**src/rtl/sad_pkg.sv**
```systemverilog
// Shared types and defaults for the SAD search controller and the SAD datapath.
package sad_pkg;
    localparam int SAD_W_DEF       = 32;
    localparam int SAD_LATENCY_DEF = 18;

    typedef logic [SAD_W_DEF-1:0] sad_t;

    typedef enum logic [2:0] {
        ST_IDLE,
        ST_ISSUE,
        ST_WAIT,
        ST_EVAL,
        ST_DONE
    } state_e;
endpackage

```
**src/rtl/sad_min_tracker.sv**
```systemverilog
// Running minimum of SAD results and the index where it was first seen.
module sad_min_tracker
    import sad_pkg::*;
#(
    parameter int SAD_W = SAD_W_DEF,
    parameter int IDX_W = 3
) (
    input  logic             clk,
    input  logic             rst,
    input  logic             clr,
    input  logic             upd_en,
    input  logic [SAD_W-1:0] sad,
    input  logic [IDX_W-1:0] idx,
    output logic [SAD_W-1:0] best_sad,
    output logic [IDX_W-1:0] best_idx
);
    logic [SAD_W-1:0] best_sad_q, best_sad_d;
    logic [IDX_W-1:0] best_idx_q, best_idx_d;

    // Strict compare so ties keep the earlier (lower) index.
    always_comb begin
        best_sad_d = best_sad_q;
        best_idx_d = best_idx_q;
        if (clr) begin
            best_sad_d = '1;
            best_idx_d = '0;
        end else if (upd_en && (sad < best_sad_q)) begin
            best_sad_d = sad;
            best_idx_d = idx;
        end
    end

    always_ff @(posedge clk or negedge rst) begin
        if (!rst) begin
            best_sad_q <= '1;
            best_idx_q <= '0;
        end else begin
            best_sad_q <= best_sad_d;
            best_idx_q <= best_idx_d;
        end
    end

    assign best_sad = best_sad_q;
    assign best_idx = best_idx_q;
endmodule

```
**src/rtl/sad_search_ctrl.sv**
```systemverilog
// Minimum-SAD search scheduler: issues one candidate at a time to the SAD datapath,
// waits out its latency, and tracks the best result with optional early exit.
module sad_search_ctrl
    import sad_pkg::*;
#(
    parameter int NUM_CAND    = 8,
    parameter int CAND_W      = $clog2(NUM_CAND),
    parameter int SAD_W       = SAD_W_DEF,
    parameter int SAD_LATENCY = SAD_LATENCY_DEF
) (
    input  logic              clk,
    input  logic              rst,
    input  logic              start,
    input  logic              abort,
    input  logic              thresh_en,
    input  logic [SAD_W-1:0]  thresh,
    input  logic [SAD_W-1:0]  sad,
    output logic              sad_go,
    output logic [CAND_W-1:0] cand_idx,
    output logic              busy,
    output logic              done,
    output logic [SAD_W-1:0]  best_sad,
    output logic [CAND_W-1:0] best_idx,
    output logic              early_hit
);
    // state | meaning
    // IDLE  | waiting for start
    // ISSUE | sad_go low for the current candidate
    // WAIT  | datapath latency countdown
    // EVAL  | sad valid: compare and choose next step
    // DONE  | one-cycle done pulse, results valid
    localparam int CNT_W = $clog2(SAD_LATENCY);

    state_e            state_q, state_d;
    logic [CNT_W-1:0]  cnt_q, cnt_d;
    logic [CAND_W-1:0] cand_idx_q, cand_idx_d;
    logic              sad_go_q, sad_go_d;
    logic              busy_q, busy_d;
    logic              done_q, done_d;
    logic              early_hit_q, early_hit_d;
    logic [SAD_W-1:0]  thresh_q, thresh_d;
    logic              thresh_en_q, thresh_en_d;
    logic              trk_clr, trk_upd;

    always_comb begin
        state_d     = state_q;
        cnt_d       = cnt_q;
        cand_idx_d  = cand_idx_q;
        sad_go_d    = 1'b1;
        busy_d      = busy_q;
        done_d      = 1'b0;
        early_hit_d = early_hit_q;
        thresh_d    = thresh_q;
        thresh_en_d = thresh_en_q;
        trk_clr     = 1'b0;
        trk_upd     = 1'b0;
        unique case (state_q)
            ST_IDLE: begin
                if (start) begin
                    thresh_d    = thresh;
                    thresh_en_d = thresh_en;
                    cand_idx_d  = '0;
                    early_hit_d = 1'b0;
                    trk_clr     = 1'b1;
                    busy_d      = 1'b1;
                    sad_go_d    = 1'b0;
                    state_d     = ST_ISSUE;
                end
            end
            ST_ISSUE: begin
                cnt_d   = CNT_W'(SAD_LATENCY - 1);
                state_d = ST_WAIT;
            end
            ST_WAIT: begin
                cnt_d = cnt_q - CNT_W'(1);
                if (cnt_d == '0) state_d = ST_EVAL;
            end
            ST_EVAL: begin
                trk_upd = 1'b1;
                if (thresh_en_q && (sad <= thresh_q)) begin
                    early_hit_d = 1'b1;
                    done_d      = 1'b1;
                    busy_d      = 1'b0;
                    state_d     = ST_DONE;
                end else if (cand_idx_q == CAND_W'(NUM_CAND - 1)) begin
                    done_d  = 1'b1;
                    busy_d  = 1'b0;
                    state_d = ST_DONE;
                end else begin
                    cand_idx_d = cand_idx_q + CAND_W'(1);
                    sad_go_d   = 1'b0;
                    state_d    = ST_ISSUE;
                end
            end
            ST_DONE: state_d = ST_IDLE;
            default: state_d = ST_IDLE;
        endcase

        // Abort discards the search outright, including any EVAL decision this cycle.
        if (abort && (state_q == ST_ISSUE || state_q == ST_WAIT || state_q == ST_EVAL)) begin
            state_d     = ST_IDLE;
            sad_go_d    = 1'b1;
            done_d      = 1'b0;
            busy_d      = 1'b0;
            early_hit_d = 1'b0;
            trk_clr     = 1'b1;
            trk_upd     = 1'b0;
        end
    end

    always_ff @(posedge clk or negedge rst) begin
        if (!rst) begin
            state_q     <= ST_IDLE;
            cnt_q       <= '0;
            cand_idx_q  <= '0;
            sad_go_q    <= 1'b1;
            busy_q      <= 1'b0;
            done_q      <= 1'b0;
            early_hit_q <= 1'b0;
            thresh_q    <= '0;
            thresh_en_q <= 1'b0;
        end else begin
            state_q     <= state_d;
            cnt_q       <= cnt_d;
            cand_idx_q  <= cand_idx_d;
            sad_go_q    <= sad_go_d;
            busy_q      <= busy_d;
            done_q      <= done_d;
            early_hit_q <= early_hit_d;
            thresh_q    <= thresh_d;
            thresh_en_q <= thresh_en_d;
        end
    end

    sad_min_tracker #(
        .SAD_W (SAD_W),
        .IDX_W (CAND_W)
    ) u_min_tracker (
        .clk      (clk),
        .rst      (rst),
        .clr      (trk_clr),
        .upd_en   (trk_upd),
        .sad      (sad),
        .idx      (cand_idx_q),
        .best_sad (best_sad),
        .best_idx (best_idx)
    );

    assign sad_go    = sad_go_q;
    assign cand_idx  = cand_idx_q;
    assign busy      = busy_q;
    assign done      = done_q;
    assign early_hit = early_hit_q;
endmodule
```
**config.mk**
```make
export PLATFORM = ihp-sg13g2
export DESIGN_NAME = sad_search_ctrl
export DESIGN_NICKNAME = d
export VERILOG_FILES = /design/src/rtl/sad_pkg.sv /design/src/rtl/sad_min_tracker.sv /design/src/rtl/sad_search_ctrl.sv
export SDC_FILE = /design/constraint.sdc
export NUM_CORES = 1
export LEC_CHECK = 0
export ABC_AREA = 0
export BUFFER_PORTS_ARGS = -buffer_cell sg13g2_buf_2
export CAP_MARGIN = 10
export CELL_PAD_IN_SITES_DETAIL_PLACEMENT = 1
export CELL_PAD_IN_SITES_GLOBAL_PLACEMENT = 1
export CORE_MARGIN = 20
export CORE_UTILIZATION = 25
export DETAILED_ROUTE_END_ITERATION = 10
export PLACE_DENSITY_LB_ADDON = 0.1
export SETUP_SLACK_MARGIN = 0.1
export SLEW_MARGIN = 20
export SYNTH_ARGS = -nofsm -noshare
export SYNTH_HDL_FRONTEND = slang
export SYNTH_HIERARCHICAL = 1
export SYNTH_SLANG_ARGS = --single-unit
```
**constraint.sdc**
```tcl
create_clock -name clk -period 3.93 [get_ports clk]
set_input_delay 0.1965 -clock clk [delete_from_list [all_inputs] [get_ports clk]]
set_output_delay 0.1965 -clock clk [all_outputs]
set_load 0.05 [all_outputs]
```
==> out/results.ini, run 1 <==
[synthesis]
syn_nets = 672
ys_seq_area_share_pct = 42.9
syn_area_per_cell_sq_um = 15.7
syn-instance-count = 603
netlist-cell-type-count = 34
ys_warn_count = 4
syn_area_sq_um = 9470
ys_ff_latch = 83

[finish]
diodes = 0
final_layout_size_suffix_gt1_share_pct = 18.4
fillers = 2681
nNetsFinal = 819
multiInputGateArea_sq_um = 4810
final_cell_mix = buf_2, nor2_1, dfrbpq_1
layout_commonest_cell = buf_2
regArea_sq_um = 4070
area_growth_pct = 19.0
stdcell_area_sq_um = 11300

[detailed_routing]
antenna_left = 0
vias_per_cell = 5.92
dr.pass1.iters = 4
routed_wl_mm = 24.0
avgRoutedWirePerCell_um = 31.5
via_count = 4507
drt_iter0_drc = 104
post-route-drc-count = 0

[floorplan]
rows = 50
ios = 111
taps = 0
start_util_pct = 25.8
die-area_sq_um = 55100
die_w_um = 235
die_h_um = 235
core_area_sq_um = 36700

[outcome]
violations = fanout limit
outcome = complete, but fails checks

[pwr]
power.density_nw_per_um2 = 321
vdd_ir_drop_max_v = 0.00210
p_total_uw = 3620
p_leak_uw = 1.58

[critical_path]
rr_startpoint = state_q[1]$_DFFE_PN0P_
required_ns = 4.11
cp.arrival_ns = 2.58
cp-end-kind = register
rr_worst_depth = 9
startpoint_type = register
cp-startpoint = state_q[1]$_DFFE_PN0P_
rrSetupSlack_ns = 1.53
path_max_fanout = 8
worstReg2RegEnd = u_min_tracker/best_sad[7]$_DFFE_PN1P_
critPathKind = reg2reg

[timing]
fin_ws_ns = 1.53
finalCriticalPeriod_ns = 2.40
clock_skew_ns = 0.0172
finalHoldWorstSlack_ns = 0.0492
hold_violations = 0
tns_ns = 0
slew_violations = 0
fmax_ghz = 0.416
finalSetupViolCount = 0
finalCritPeriodShare_pct = 61.1
slew_headroom_pct = 81.4
worst_pin_slew_ns = 0.466
rsz0062_at_grt = false
drv_fanout = 1

[grt]
grt_overflow = 0
grt_max_degree = 17
grt_pass1_wl_mm = 36.1
grt_antenna_before_repair = 0
grt_pass1_vias = 5048
grt_use_total_pct = 5.86

[place]
hpwl_mm = 19.5
placedInstanceArea_sq_um = 10500
gp_congestion = 0.539
dp_slack_ns = 1.47
io_buffers = 110

[clocking]
cts_max_path_buffers = 2
numCtsBuffers = 17
hold_buffers = 0
cts_resized = 0
clk_pin_slew_ns = 0.03
cts.sinks = 83
insertion_delay_ns = 0.31
root_buffer = buf_8
cts-htree-levels = 4
cts_setup_buffers = 0
cts_tree = built

[worst_hold_path]
min_from = thresh[1]
min_to = thresh_q[1]$_DFFE_PN0P_
hp-class = in2reg
hold_depth = 3

[run]
cap_violations = 0

==> worst max path at each step <==
stage                                             endpoint  cells after the start  slack [ns]
finish               u_min_tracker/best_sad[7]$_DFFE_PN1P_                      9        1.53
global route         u_min_tracker/best_sad[7]$_DFFE_PN1P_                      9        1.20
CTS                 u_min_tracker/best_sad[10]$_DFFE_PN1P_                      9        1.45
detailed placement   u_min_tracker/best_sad[5]$_DFFE_PN1P_                      9        1.47
global placement    u_min_tracker/best_sad[10]$_DFFE_PN1P_                      9        1.55
floorplan           u_min_tracker/best_sad[31]$_DFFE_PN1P_                      9        2.47
==> cells in the mapped netlist (all sizes together) <==
library cell	instances	share of area [%]
nand3b	1	0.13
mux2	64	12
or2	5	0.50
nor4	10	1.5
nand2b	26	2.5
nand2	29	2.3
nor2b	24	2.3
and4	2	0.31
a21oi	22	2.1
nand4	13	1.5
and3	1	0.13
nor3	17	1.8
buf	17	2.9
a22oi	16	1.8
xnor2	15	2.3
dfrbpq	83	43
o21ai	38	3.6
xor2	23	3.5
nor2	97	7.4
a221oi	10	1.5
or4	2	0.31
nand3	14	1.3
and2	11	1.1
inv	60	3.4
a21o	3	0.42
==> layout make-up <==
type                            count  area share (%)
Clock buffer                       17            6.65
Clock inverter                     13           0.628
Inverter                           60            2.90
Multi-Input combinational cell    443            42.6
Sequential cell                    83            36.1
Timing Repair Buffer              145            11.1
==> metrics by stage <==
step / instances / utilization (%)
global route: 761 / 30.7
global placement: 731 / 28.4
finish: 761 / 30.7
detailed placement: 731 / 28.4
floorplan: 603 / -
CTS: 761 / 30.7
==> critical path, stage by stage, from the launching register on <==
cell and delay [ns]:
dfrbpq_1 0.25, inv_1 0.15, nor2_1 0.20, nand2_1 0.17, nor2_1 0.17, nand2b_1 0.11, nor4_2 0.40, buf_1 0.34
buf_1 0.27, mux2_1 0.21
==> state kept, by name, indices dropped and copies added (netlist names) <==
signal	cells
busy	1
cand_idx	3
cnt_q	5
done	1
early_hit	1
sad_go	1
state_q	3
thresh_en_q	1
thresh_q	32
u_min_tracker/best_idx	3
u_min_tracker/best_sad	32
==> per-layer routing <==
metal / global-route usage (%) / vias to the layer above / routed length [um]
Metal5: 0 / - / 0
Metal4: 0.0717 / 0 / 157
Metal3: 10.1 / 25 / 11400
Metal2: 13.6 / 2068 / 12400
Metal1: - / 2414 / -
==> cell families after synthesis <==
group	count (synthesis)	share of synthesized area (%)
compound gates	89	9.53
buf+inv	77	6.36
mux	64	12.4
flops	83	42.9
simple gates	252	23.0
xor+xnor	38	5.82
==> report_power, final <==
group	total [uW]	internal [uW]	switching, uW
clock	917	619	297
sequential	1660	1500	164
combinational	1040	460	577
total	3620	2580	1040
Power figures use the tool's default switching activity.
==> run 2, diff against run 1 <==
--- a/config.mk
+++ b/config.mk
@@ -5,7 +5,7 @@
 export SDC_FILE = /design/constraint.sdc
 export NUM_CORES = 1
 export LEC_CHECK = 0
-export ABC_AREA = 0
+export ABC_AREA = 1
 export BUFFER_PORTS_ARGS = -buffer_cell sg13g2_buf_2
 export CAP_MARGIN = 10
 export CELL_PAD_IN_SITES_DETAIL_PLACEMENT = 1
==> constraint.sdc (replaced) <==
create_clock -name clk -period 2.39 [get_ports clk]
set_input_delay 0.1195 -clock clk [delete_from_list [all_inputs] [get_ports clk]]
set_output_delay 0.1195 -clock clk [all_outputs]
set_load 0.05 [all_outputs]
==> out/results.ini, run 2 <==
[pwr]
p_leak_uw = 1.52  ; -3.9%
power.density_nw_per_um2 = 487  ; +52%
p_sw_share_pct = 28.6  ; -0.11 points
switchingPower_uw = 1610  ; +55%
internal_power_uw = 4030  ; +56%
p_total_uw = 5650  ; +56%
vdd_ir_drop_max_v = 0.00497  ; +140%
p_seq_share_pct = 46.8  ; +0.8 points
combinationalPowerShare_pct = 26.3  ; -2.4 points
pwr-share-clk_pct = 26.9  ; +1.5 points

[finish]
area_growth_pct = 25.1
nNetsFinal = 941  ; +15%
final_layout_size_suffix_gt1_share_pct = 18.3  ; -0.050 points
layout_commonest_cell = nand2_1
final_cell_mix = nand2_1, inv_1, buf_2
diodes = 0  ; unchanged
fillers = 2697  ; +0.60%

[floorplan]
rows = 50  ; unchanged
core_area_sq_um = 36300  ; -1.2%
die_w_um = 233  ; -0.92%
ios = 111  ; unchanged
taps = 0  ; unchanged
start_util_pct = 25.5  ; -0.25 points
die-area_sq_um = 54100  ; -1.8%
die_h_um = 233  ; -0.92%

[synthesis]
synthMuxAreaShare_pct = 3.33  ; -9.0 points
syn_area_sq_um = 9270  ; -2.2%
syn_area_per_cell_sq_um = 13.4  ; -15%
yosys.area_share.simple_pct = 31.3  ; +8.3 points
synth-compound-area-share_pct = 8.85  ; -0.68 points
synth_most_common_cell = nand2_1
syn_nets = 759  ; +13%
synthTopCellsByArea = dfrbpq_1, nand2_1, inv_1, nand4_1, nand3_1
netlist-cell-type-count = 30  ; -12%
ys_ff_latch = 83  ; unchanged
synth_comb_area_leader = simple AND/OR/NAND/NOR gates
ys_warn_count = 4  ; unchanged
ys_dominant_reg_cell = dfrbpq_1
synthTopCellsByCount = nand2_1, inv_1, dfrbpq_1, nor2_1, nand3_1
syn-instance-count = 690  ; +14%
ys_seq_area_share_pct = 43.9  ; +0.97 points
synth_top_cell_area_share_pct = 43.9  ; +0.97 points
synthXorXnorAreaFrac_pct = 1.25  ; -4.6 points
yosysTopAreaCell = dfrbpq_1

[clocking]
insertion_delay_ns = 0.31  ; about the same
numCtsBuffers = 17  ; unchanged
cts-htree-levels = 4  ; unchanged
cts_max_path_buffers = 2  ; unchanged
root_buffer = buf_8
clk_pin_slew_ns = 0.03  ; about the same
cts.sinks = 83  ; unchanged
cts_tree = built
cts_resized = 0  ; unchanged

[grt]
grt_max_degree = 17  ; unchanged
grt_pass1_wl_mm = 37.9  ; +4.8%
grt_pass1_vias = 5516  ; +9.3%
grt_antenna_before_repair = 0  ; unchanged
grt_overflow = 0  ; unchanged
grt_use_total_pct = 6.12  ; +0.26 points

[timing]
drv_fanout = 1  ; unchanged
finalHoldWorstSlack_ns = 0.0188  ; -0.0304 ns
tns_ns = 0  ; unchanged
fmax_ghz = 0.515  ; +24%
slew_violations = 0  ; unchanged
hold_violations = 0  ; unchanged
finalSetupViolCount = 0  ; unchanged
finalCriticalPeriod_ns = 1.94  ; -0.461 ns
slew_headroom_pct = 86.8  ; +5.3 points
worst_pin_slew_ns = 0.332  ; -0.134 ns
finalCritPeriodShare_pct = 81.2  ; +20 points
rsz0062_at_grt = false
fin_ws_ns = 0.448  ; -1.08 ns
clock_skew_ns = 0.00934  ; -0.00784 ns

[critical_path]
cp.arrival_ns = 2.13  ; -0.45 ns
path_max_fanout = 8  ; unchanged
cp-end-kind = register
critPathKind = reg2reg
required_ns = 2.58  ; -1.53 ns
startpoint_type = register

[detailed_routing]
via_count = 4979  ; +10%
drt_iter0_drc = 142  ; +37%
vias_per_cell = 5.64  ; -4.8%
avgRoutedWirePerCell_um = 27.7  ; -12%
routed_wl_mm = 24.4  ; +2.0%
antenna_left = 0  ; unchanged
post-route-drc-count = 0  ; unchanged
dr.pass1.iters = 6  ; +2

[place]
gp_congestion = 0.514  ; -4.6%
hpwl_mm = 20.1  ; +3.2%
dp_slack_ns = 0.396  ; -1.08 ns
io_buffers = 110  ; unchanged

[run]
cap_violations = 0  ; unchanged

[outcome]
outcome = complete, but fails checks
violations = fanout limit

[worst_hold_path]
hp-class = in2reg

## run 2: changes by cell type after synthesis, moves of 12 or more
cell	delta
nand4_1	+29
inv_1	+56
mux2_1	-42
nand2_1	+118
nand2_2	+12
nand3_1	+34
nand2b_1	-20
xor2_1	-19
nor2_1	-42
## run 2: worst paths after layout
| path | startpoint | endpoint | slack (ns) | depth (start not counted) |
|---|---|---|---|---|
| worst max-delay path | state_q[1]$_DFFE_PN0P_ | u_min_tracker/best_sad[7]$_DFFE_PN1P_ | 0.45 | 10 |
| min in group asynchronous | rst | sad_go$_DFF_PN1_ | 0.07 | 1 |
| max in group asynchronous | rst | thresh_q[14]$_DFFE_PN0P_ | 1.68 | 4 |
| worst min-delay path | thresh[26] | thresh_q[26]$_DFFE_PN0P_ | 0.02 | 2 |
| worst min register to register | u_min_tracker/best_sad[8]$_DFFE_PN1P_ | u_min_tracker/best_sad[8]$_DFFE_PN1P_ | 0.30 | 2 |
| worst max register to register | state_q[1]$_DFFE_PN0P_ | u_min_tracker/best_sad[7]$_DFFE_PN1P_ | 0.45 | 10 |
## run 2: area by class of cell
cell class	instances	area, sq um	area share, %
timing repair buffer	187	1840	15.9
clock buffer	17	749	6.46
inverter	127	722	6.23
clock inverter	13	70.8	0.610
sequential	83	4070	35.1
multi-input combinational	456	4140	35.7
## run 2: timing repair
action,CTS,global route
setup buffers,0,0
endpoints found under the hold margin,31,0
hold buffers,31,0
endpoints found under the setup margin,0,0
## run 2: kinds of logic after synthesis
group,Yosys count
buffers and inverters,151
flip-flops,83
multiplexers,17
AND/OR/NAND/NOR,344
XOR/XNOR,8
AO/OA/AOI/OAI,87
## run 2: power by group through the flow
stage | logic, uW | clock network (uW) | registers, uW
final | 1490 | 1520 | 2640
after detailed placement | 1480 | 0 | 2670
after floorplan | 1080 | 0 | 2640
after global placement | 1460 | 0 | 2650
after CTS | 1520 | 1560 | 2650
after global routing | 1690 | 1620 | 2690
## run 2: worst max-delay path, cell delays in order (launching register included)
cell and delay (ns):
dfrbpq_1 0.19, inv_1 0.06, nor3_1 0.29, inv_1 0.10
nor2_1 0.14, o21ai_1 0.09, nor3_2 0.26, buf_1 0.25
buf_1 0.23, nand4_1 0.15, nand2_1 0.06
## run 2: metrics by stage
stage,instance area [sq um],utilization (%),instances
4_1_cts,11600,32.0,883
3_5_place_dp,10300,28.3,822
2_1_floorplan,9270,-,690
5_1_grt,11600,32.0,883
6_report,11600,32.0,883
3_3_place_gp,10300,28.3,822
## run 2: metal layers
layer   up-vias  routed length, um  track usage [%]
Metal1     2663                  -                -
Metal2     2288              12900             14.5
Metal3       28              11500             10.4
Metal4        0                 80                0
Metal5        -                  0                0
==> run 3, diff against run 2 <==
==> constraint.sdc (replaced) <==
create_clock -name clk -period 1.65 [get_ports clk]
set_input_delay 0.0825 -clock clk [delete_from_list [all_inputs] [get_ports clk]]
set_output_delay 0.0825 -clock clk [all_outputs]
set_load 0.05 [all_outputs]
==> out/results.ini, run 3 (same netlist as run 2, synthesis figures left out) <==
[outcome]
outcome = complete, but fails checks
violations = fanout limit

[critical_path]
cp_cell_sequence = inv_4, o21ai_1, nor2b_2, o21ai_1, buf_1, nor3_2, nand2_2, nand2_2, nand2_2, nand2_2, nand2_2, nand2_2, nand2_2, nand2_2, buf_1, buf_1, nand3_1, nand2_1
path_max_fanout = 8  ; unchanged
path_delay_family = simple AND/OR/NAND/NOR gates
slowest_stage = dfrbpq_2
crit_top_cell = nand2_2
startpoint_type = register
critPathKind = reg2reg
cp.buffers_inverters = 4  ; unchanged
cp-end-kind = register
cp_slowest_stage_delay_ns = 0.19  ; -0.10 ns
cp.arrival_ns = 1.69  ; -0.44 ns
required_ns = 1.83  ; -0.75 ns

[timing]
finalCriticalPeriod_ns = 1.51  ; -0.430 ns
tns_ns = 0  ; unchanged
slew_violations = 0  ; unchanged
rsz0062_at_grt = true
fmax_ghz = 0.661  ; +28%
finalCritPeriodShare_pct = 91.6  ; +10 points
slew_headroom_pct = 90.7  ; +3.9 points
finalSetupViolCount = 0  ; unchanged
worst_pin_slew_ns = 0.233  ; -0.0987 ns
drv_fanout = 1  ; unchanged
finalHoldWorstSlack_ns = 0.0256  ; +0.00687 ns
clock_skew_ns = 0.00346  ; -0.00588 ns
fin_ws_ns = 0.138  ; -0.310 ns
hold_violations = 0  ; unchanged

[clocking]
clk_pin_slew_ns = 0.03  ; about the same
numCtsBuffers = 17  ; unchanged
cts_max_path_buffers = 2  ; unchanged
cts.sinks = 83  ; unchanged
cts-htree-levels = 4  ; unchanged
cts_tree = built
insertion_delay_ns = 0.30  ; about the same
root_buffer = buf_8

[place]
dp_slack_ns = -0.0770  ; -0.473 ns
placedInstanceArea_sq_um = 10500  ; +2.4%
hpwl_mm = 20.6  ; +2.5%
gp_congestion = 0.513  ; -0.21%
dp_cells = 843  ; +2.6%
io_buffers = 110  ; unchanged

[grt]
grt_overflow = 0  ; unchanged
grt_pass1_wl_mm = 38.9  ; +2.8%
grt_pass1_vias = 5743  ; +4.1%
grt_max_degree = 17  ; unchanged
grt_use_total_pct = 6.31  ; +0.19 points
grt_antenna_before_repair = 0  ; unchanged

[finish]
final_cell_mix = nand2_1, inv_1, buf_2
nNetsFinal = 981  ; +4.3%
stdcell_area_sq_um = 12300  ; +5.7%
area_growth_pct = 32.3
final_layout_size_suffix_gt1_share_pct = 23.7  ; +5.4 points
final_cells = 923  ; +4.5%
fillers = 2707  ; +0.37%
layout_commonest_cell = nand2_1
diodes = 0  ; unchanged

[detailed_routing]
post-route-drc-count = 0  ; unchanged
avgRoutedWirePerCell_um = 27.6  ; -0.43%
antenna_left = 0  ; unchanged
via_count = 5134  ; +3.1%
vias_per_cell = 5.56  ; -1.4%
dr.pass1.iters = 4  ; -2
routed_wl_mm = 25.4  ; +4.1%
drt_iter0_drc = 133  ; -6.3%

[floorplan]
die-area_sq_um = 54100  ; unchanged
rows = 50  ; unchanged
die_w_um = 233  ; unchanged
die_h_um = 233  ; unchanged
start_util_pct = 25.5  ; unchanged
core_area_sq_um = 36300  ; unchanged
ios = 111  ; unchanged
taps = 0  ; unchanged

[pwr]
p_leak_uw = 1.49  ; -2.2%
vdd_ir_drop_max_v = 0.00968  ; +95%
power.density_nw_per_um2 = 684  ; +40%

[run]
cap_violations = 0  ; unchanged

[worst_hold_path]
hp-class = in2reg

[run 3: cell count changes in the layout (fill, tap and decap cells not counted), moves of 5 or more]
cell | before | now
nand2_2 | 13 | 25
buf_8 | 1 | 8
nand2_1 | 146 | 134
buf_4 | 0 | 7
dfrbpq_1 | 83 | 76
buf_2 | 113 | 122
buf_1 | 43 | 54
dlygate4sd3_1 | 31 | 37
dfrbpq_2 | 0 | 7
nor3_2 | 3 | 8
nor3_1 | 7 | 2
[run 3: area by class of cell]
| type | instances | area (sq um) | area share, % |
|---|---|---|---|
| multi-input cells | 456 | 4270 | 34.8 |
| flip-flops and latches | 83 | 4080 | 33.3 |
| repair buffers | 227 | 2370 | 19.3 |
| clock buffers | 17 | 749 | 6.11 |
| inverters | 127 | 722 | 5.89 |
| clock inverters | 13 | 70.8 | 0.577 |
[run 3: where the power goes]
part / switching, uW / internal, uW / total [uW]
clock: 705 / 1470 / 2180
combinational: 1430 / 931 / 2370
sequential: 278 / 3560 / 3840
[run 3: path summary, 6_finish.rpt]
path	startpoint	end	slack, ns	depth (start not counted)
worst max-delay path	u_min_tracker/best_sad[11]$_DFFE_PN1P_	u_min_tracker/best_sad[11]$_DFFE_PN1P_	0.14	18
worst min-delay path	sad[16]	u_min_tracker/best_sad[16]$_DFFE_PN1P_	0.03	4
worst max register to register	u_min_tracker/best_sad[11]$_DFFE_PN1P_	u_min_tracker/best_sad[11]$_DFFE_PN1P_	0.14	18
worst min register to register	u_min_tracker/best_sad[28]$_DFFE_PN1P_	u_min_tracker/best_sad[28]$_DFFE_PN1P_	0.30	2
max in group asynchronous	rst	u_min_tracker/best_sad[18]$_DFFE_PN1P_	1.15	3
min in group asynchronous	rst	thresh_q[2]$_DFFE_PN0P_	0.05	1
[run 3: worst register-to-register path: stages (launching register included)]
cell and delay (ns):
dfrbpq_2 0.19, inv_4 0.03, o21ai_1 0.09, nor2b_2 0.06
o21ai_1 0.08, buf_1 0.09, nor3_2 0.11, nand2_2 0.06
nand2_2 0.04, nand2_2 0.05, nand2_2 0.04, nand2_2 0.05
nand2_2 0.03, nand2_2 0.07, nand2_2 0.11, buf_1 0.11
buf_1 0.08, nand3_1 0.07, nand2_1 0.04
[run 3: per-stage QoR]
stage	power, uW	utilization, %
final	8380	33.8
after global routing	8880	33.8
after CTS	8400	33.1
after detailed placement	6100	29.0
after global placement	6050	29.0
after floorplan	5380	-
[run 3: what timing repair did]
item | 4_1_cts | 5_1_grt
cloned | 0 | 0
gates resized for setup | 14 | 39
setup buffers | 4 | 9
endpoints found under the setup margin | 35 | 41
hold buffers | 37 | 0
pin swaps | 2 | 17
hold endpoints to repair | 37 | 0
[run 3: per-layer routing]
layer	track usage [%]	wire, um	vias to the layer above
Metal5	0	0	-
Metal4	0	137	0
Metal1	-	-	2750
Metal3	10.8	11900	31
Metal2	14.9	13400	2353
